$ cat config.mk
export PLATFORM = asap7
export DESIGN_NAME = dmem_arbiter
export DESIGN_NICKNAME = d
export VERILOG_FILES = /design/src/rtl/dmem_arb_pkg.sv /design/src/rtl/dmem_arb_pick.sv /design/src/rtl/dmem_arbiter.sv
export SDC_FILE = /design/constraint.sdc
export NUM_CORES = 1
export LEC_CHECK = 0
export ABC_AREA = 1
export BUFFER_PORTS_ARGS = -buffer_cell BUFx2_ASAP7_75t_R
export CAP_MARGIN = 10
export CORE_AREA = 1 1 12.1 12.3
export CORNER = BC
export DETAILED_ROUTE_END_ITERATION = 7
export DIE_AREA = 0 0 13.1 13.3
export PLACE_DENSITY = 0.76
export SKIP_LAST_GASP = 1
export SYNTH_ARGS = -nofsm -noshare
export SYNTH_HDL_FRONTEND = slang
export SYNTH_SLANG_ARGS = --single-unit
$ cat constraint.sdc
# times in ps, capacitances in fF
create_clock -name clk -period 237 [get_ports clk]
set_input_delay 11.85 -clock clk [delete_from_list [all_inputs] [get_ports clk]]
set_output_delay 11.85 -clock clk [all_outputs]
set_load 2 [all_outputs]
$ cat src/rtl/dmem_arb_pkg.sv
// Shared types and helpers for the data-memory arbiter.
// Requester ids, response kinds and the address legality check.
package dmem_arb_pkg;

  localparam logic REQ_CPU = 1'b0;
  localparam logic REQ_DBG = 1'b1;

  typedef enum logic [1:0] {
    RSP_READ = 2'd0,
    RSP_WACK = 2'd1,
    RSP_ERR  = 2'd2
  } rsp_kind_e;

  // Word-aligned and inside the memory.
  function automatic logic addr_ok(input logic [31:0] addr, input int unsigned mem_bytes);
    return (addr[1:0] == 2'b00) && (addr < mem_bytes);
  endfunction

endpackage

$ cat src/rtl/dmem_arb_pick.sv
// Combinational grant selection for the data-memory arbiter.
// DMEM_ARB_RR_EN selects round-robin; otherwise fixed priority with an r1 starvation guard.
module dmem_arb_pick
  import dmem_arb_pkg::*;
#(
  parameter int unsigned MAX_WAIT = 4,
  parameter int unsigned CNT_W    = 3
) (
  input  logic [1:0]       valid,
  input  logic [CNT_W-1:0] wait_cnt,
  input  logic             rr_last,
  output logic [1:0]       grant
);

  always_comb begin
    grant = valid;
    if (valid[0] && valid[1]) begin
`ifdef DMEM_ARB_RR_EN
      // rr_last holds the id granted most recently; the other side wins a conflict.
      grant = (rr_last == REQ_DBG) ? 2'b01 : 2'b10;
`else
      grant = (wait_cnt >= CNT_W'(MAX_WAIT)) ? 2'b10 : 2'b01;
`endif
    end
  end

`ifdef DMEM_ARB_RR_EN
  logic unused_wait;
  assign unused_wait = ^wait_cnt;
`else
  logic unused_rr;
  assign unused_rr = rr_last;
`endif

endmodule

$ cat src/rtl/dmem_arbiter.sv
// Data-memory arbiter: shares the write port and read port A between r0 (CPU) and r1 (debug/DMA).
// Define DMEM_ARB_RR_EN for round-robin arbitration; default is fixed priority with starvation guard.
module dmem_arbiter
  import dmem_arb_pkg::*;
#(
  parameter int unsigned MEM_BYTES = 4096,
  parameter int unsigned MAX_WAIT  = 4
) (
  input  logic        clk,
  input  logic        reset,
  input  logic        r0_valid,
  output logic        r0_ready,
  input  logic        r0_we,
  input  logic [31:0] r0_addr,
  input  logic [31:0] r0_wdata,
  output logic        r0_rvalid,
  output logic [31:0] r0_rdata,
  output logic        r0_err,
  input  logic        r1_valid,
  output logic        r1_ready,
  input  logic        r1_we,
  input  logic [31:0] r1_addr,
  input  logic [31:0] r1_wdata,
  output logic        r1_rvalid,
  output logic [31:0] r1_rdata,
  output logic        r1_err,
  output logic        mem_we,
  output logic [31:0] mem_waddr,
  output logic [31:0] mem_wdata,
  output logic [31:0] mem_raddr,
  input  logic [31:0] mem_rdata
);

  localparam int unsigned CNT_W = $clog2(MAX_WAIT + 1);

  logic [1:0]       grant;
  logic [CNT_W-1:0] wait_cnt_q, wait_cnt_d;
  logic             rr_last_q, rr_last_d;
  logic             rsp_valid_q, rsp_valid_d;
  logic             rsp_id_q, rsp_id_d;
  rsp_kind_e        rsp_kind_q, rsp_kind_d;

  logic             acc, acc_id, acc_we, acc_ok;
  logic [31:0]      acc_addr, acc_wdata;
  logic             rvalid_any;
  logic [31:0]      rsp_rdata;

  dmem_arb_pick #(
    .MAX_WAIT (MAX_WAIT),
    .CNT_W    (CNT_W)
  ) u_pick (
    .valid    ({r1_valid, r0_valid}),
    .wait_cnt (wait_cnt_q),
    .rr_last  (rr_last_q),
    .grant    (grant)
  );

  // Nothing is accepted while reset is held.
  assign r0_ready = grant[0] & ~reset;
  assign r1_ready = grant[1] & ~reset;

  always_comb begin
    acc       = r0_ready | r1_ready;
    acc_id    = r1_ready ? REQ_DBG : REQ_CPU;
    acc_we    = r1_ready ? r1_we    : r0_we;
    acc_addr  = r1_ready ? r1_addr  : r0_addr;
    acc_wdata = r1_ready ? r1_wdata : r0_wdata;
    acc_ok    = addr_ok(acc_addr, MEM_BYTES);

    mem_we    = 1'b0;
    mem_waddr = '0;
    mem_wdata = '0;
    mem_raddr = '0;
    if (acc && acc_ok) begin
      if (acc_we) begin
        mem_we    = 1'b1;
        mem_waddr = acc_addr;
        mem_wdata = acc_wdata;
      end else begin
        mem_raddr = acc_addr;
      end
    end
  end

  always_comb begin
    rsp_valid_d = acc;
    rsp_id_d    = acc ? acc_id : rsp_id_q;
    rsp_kind_d  = rsp_kind_q;
    if (acc) begin
      if (!acc_ok)     rsp_kind_d = RSP_ERR;
      else if (acc_we) rsp_kind_d = RSP_WACK;
      else             rsp_kind_d = RSP_READ;
    end
  end

  always_comb begin
    rr_last_d  = rr_last_q;
    wait_cnt_d = wait_cnt_q;
`ifdef DMEM_ARB_RR_EN
    wait_cnt_d = '0;
    if (acc) rr_last_d = acc_id;
`else
    if (r1_ready)
      wait_cnt_d = '0;
    else if (r1_valid && (wait_cnt_q < CNT_W'(MAX_WAIT)))
      wait_cnt_d = wait_cnt_q + CNT_W'(1);
`endif
  end

  always_ff @(posedge clk) begin
    if (reset) begin
      wait_cnt_q  <= '0;
      rr_last_q   <= REQ_DBG;
      rsp_valid_q <= 1'b0;
      rsp_id_q    <= REQ_CPU;
      rsp_kind_q  <= RSP_READ;
    end else begin
      wait_cnt_q  <= wait_cnt_d;
      rr_last_q   <= rr_last_d;
      rsp_valid_q <= rsp_valid_d;
      rsp_id_q    <= rsp_id_d;
      rsp_kind_q  <= rsp_kind_d;
    end
  end

  // Gating with reset drops a response that was in flight when reset arrived.
  assign rvalid_any = rsp_valid_q & ~reset;
  assign rsp_rdata  = (rvalid_any && (rsp_kind_q == RSP_READ)) ? mem_rdata : 32'h0;

  assign r0_rvalid = rvalid_any & (rsp_id_q == REQ_CPU);
  assign r1_rvalid = rvalid_any & (rsp_id_q == REQ_DBG);
  assign r0_rdata  = r0_rvalid ? rsp_rdata : 32'h0;
  assign r1_rdata  = r1_rvalid ? rsp_rdata : 32'h0;
  assign r0_err    = r0_rvalid & (rsp_kind_q == RSP_ERR);
  assign r1_err    = r1_rvalid & (rsp_kind_q == RSP_ERR);

endmodule

==> impl_metrics.json <==
{
  "rsz0062_at_grt": "yes",
  "slew_violations": 0,
  "cts_sinks": 7,
  "cp.buffers_inverters": 4,
  "overflow": 0,
  "initial_core_util_pct": 28.1,
  "synth_comb_area_leader": "simple AND/OR/NAND/NOR gates",
  "htree_num_levels": 1,
  "grt_pass1_vias": 4177,
  "ys_types": 18,
  "vias": 4215,
  "drt-m2-wl_um": 387,
  "grt_pass1_wl_mm": 1.90,
  "synth-adder-area-share_pct": 0,
  "design_area_um2": 56.5,
  "core-area_um2": 123,
  "die_w_um": 13.1,
  "syn_inst": 371,
  "worstPathRequired_ps": 225,
  "grt_max_degree": 65,
  "cts_root_buffer": "BUFx4",
  "port_buffers": 288,
  "cts_tree": "done",
  "routed_wl_mm": 1.30,
  "io_pins": 333,
  "ys_ff_latch": 7,
  "grt_use_total_pct": 8.20,
  "cpLargestDelayFamily": "simple AND/OR/NAND/NOR gates",
  "worstSkewPairLatency_ps": 34,
  "final_common_cell": "BUFx2",
  "yosys_warnings": 1,
  "slowest_stage": "DFFHQNx1",
  "antenna_cells": 0,
  "gp_congestion": 0.593,
  "yosysSeqAreaShare_pct": 5.92,
  "drt_first_pass_iters": 3,
  "vdd_ir_drop_max_uv": 2480,
  "drive_above_1_share_pct": 49.8,
  "slew_headroom_pct": 64.3,
  "period_minus_slack_ps": 231,
  "clock_skew_ps": 0.701,
  "outcome": "complete, no violations",
  "numCtsBuffers": 3,
  "num_rows": 41,
  "clock_path_buffers": 2,
  "netlist_area_um2": 34.5,
  "yosys.area_share.simple_pct": 56.3,
  "cp_slowest_stage_delay_ps": 40,
  "worst_pin_slew_ps": 114,
  "setup_viol": 0,
  "hold_ws_ps": 3.17,
  "avgSynthCellArea_um2": 0.0930,
  "dieArea_um2": 174,
  "viasPerCell": 5.78,
  "finalHoldViolCount": 0,
  "p_total_uw": 299,
  "nets": 814,
  "hold_class": "primary input to flip-flop",
  "cp.arrival_ps": 219,
  "timing.final.crit_share_pct": 97.3,
  "m4_length_um": 248,
  "path_clk_slew_ps": 9,
  "dieHeight_um": 13.3,
  "leakage_uw": 0.0346,
  "post_drt_wl_per_cell_um": 1.78,
  "hpwl_mm": 1.10,
  "crit_fanout": 11,
  "placed_cell_area_um2": 55.5,
  "drc": 0,
  "final.setup.tns_ps": 0,
  "fmax_mhz": 4330,
  "final_cell_mix": "BUFx2 (290), AND3x1 (102), NOR2x1 (75), TIELOx1 (44), AOI21x1 (33)",
  "cp-end-kind": "output port",
  "area_growth_pct": 63.9,
  "wl_m3_um": 495,
  "cp_cell_sequence": "NAND2x1, NAND2x2, INVx2, NAND2x1, NOR2x1, OAI21x1, BUFx6f, BUFx6f, NOR2x1, BUFx2",
  "fill_cells": 717,
  "maxCapViolCount": 0,
  "p_per_area_nw_per_um2": 5290,
  "ant_nets": 0,
  "first_iter_violations": 67,
  "synth_compound_area_share_pct": 19.9,
  "synth_xor_area_share_pct": 0,
  "crit_type": "flip-flop to output port",
  "startpoint_type": "flip-flop"
}
==> metrics by stage <==
stage	cells	setup WS (ps)	utilization, %
after floorplan	414	18.7	-
after global placement	721	18.9	45.3
after detailed placement	721	17.1	45.3
after CTS	727	1.20	45.8
after global routing	729	-1.62	46.1
final	729	6.29	46.1
==> logic make-up (layout without fill, tap and decap cells) <==
logic type	after synthesis	in the layout
flip-flops	7	7
other	1	44
buffers and inverters	88	321
AO/OA/AOI/OAI	62	62
AND/OR/NAND/NOR	213	213
==> per-layer routing <==
| layer | global-route usage [%] | part of all wire [%] |
|---|---|---|
| M2 | 15.9 | 30 |
| M3 | 13.5 | 38 |
| M4 | 5.96 | 19 |
| M5 | 5.93 | 13 |
| M6 | 0 | 0 |
| M7 | 0 | 0 |
==> registers in the layout, indices dropped and copies added, names as in the netlist <==
signal	flops
wait_cnt_q	3
rsp_kind_q	2
rsp_id_q	1
rsp_valid_q	1
==> worst reg2reg max path, stage delays in order, from the launching register on <==
cell and delay [ps]:
DFFHQNx1 39, NAND2x1 20, NAND2x2 15, INVx2 12, NOR2x1 13, NOR2x1 11, OAI21x1 10, BUFx6f 16
BUFx6f 19, AOI21x1 10
==> cells in the mapped netlist, drive strengths merged <==
| master | instances | area (um2) |
|---|---|---|
| AND3 | 102 | 8.92 |
| NOR2 | 76 | 6.71 |
| BUF | 75 | 5.54 |
| AOI21 | 33 | 3.85 |
| NAND2 | 17 | 1.49 |
| OAI21 | 14 | 1.63 |
| INV | 13 | 0.583 |
| AO21 | 11 | 0.962 |
| NOR3 | 10 | 1.60 |
| DFFHQN | 7 | 2.04 |
| AND2 | 5 | 0.437 |
| OA21 | 3 | 0.306 |
| OR2 | 3 | 0.262 |
| AO32 | 1 | 0.117 |
| TIELO | 1 | 0.0437 |
==> worst paths after layout <==
| kind | from | endpoint | slack (ps) | cells after the start |
|---|---|---|---|---|
| max | wait_cnt_q[2] | mem_wdata[5] | 6 | 10 |
| min | r0_valid | rsp_id_q | 3 | 3 |
| max reg2reg | wait_cnt_q[2] | rsp_kind_q[0] | 64 | 9 |
| min reg2reg | wait_cnt_q[1] | wait_cnt_q[1] | 56 | 3 |
==> cell type report <==
cell class,instances,area [um2],area share (%)
clock buffers,4,0.379,0.670
inverters,13,0.583,1.03
multi-input cells,275,26.3,46.6
flip-flops and latches,7,2.04,3.61
well taps,82,2.39,4.23
tie cells,44,1.92,3.40
repair buffers,304,22.9,40.5
==> power by group <==
group	switching (uW)	leakage, uW	internal, uW
Sequential	1.27	0.00113	47.4
Combinational	106	0.0332	91.8
Clock	17.1	0.000272	35.4
==> what timing repair did <==
item | CTS | global route
setup buffers | 1 | 1
hold buffers | 1 | 0
resized for setup | 4 | 7
endpoints found under the setup margin | 53 | 40
gates cloned | 0 | 1
pin swaps | 0 | 3
endpoints found under the hold margin | 1 | 0
Note: power is estimated with default switching activity, not from simulation.
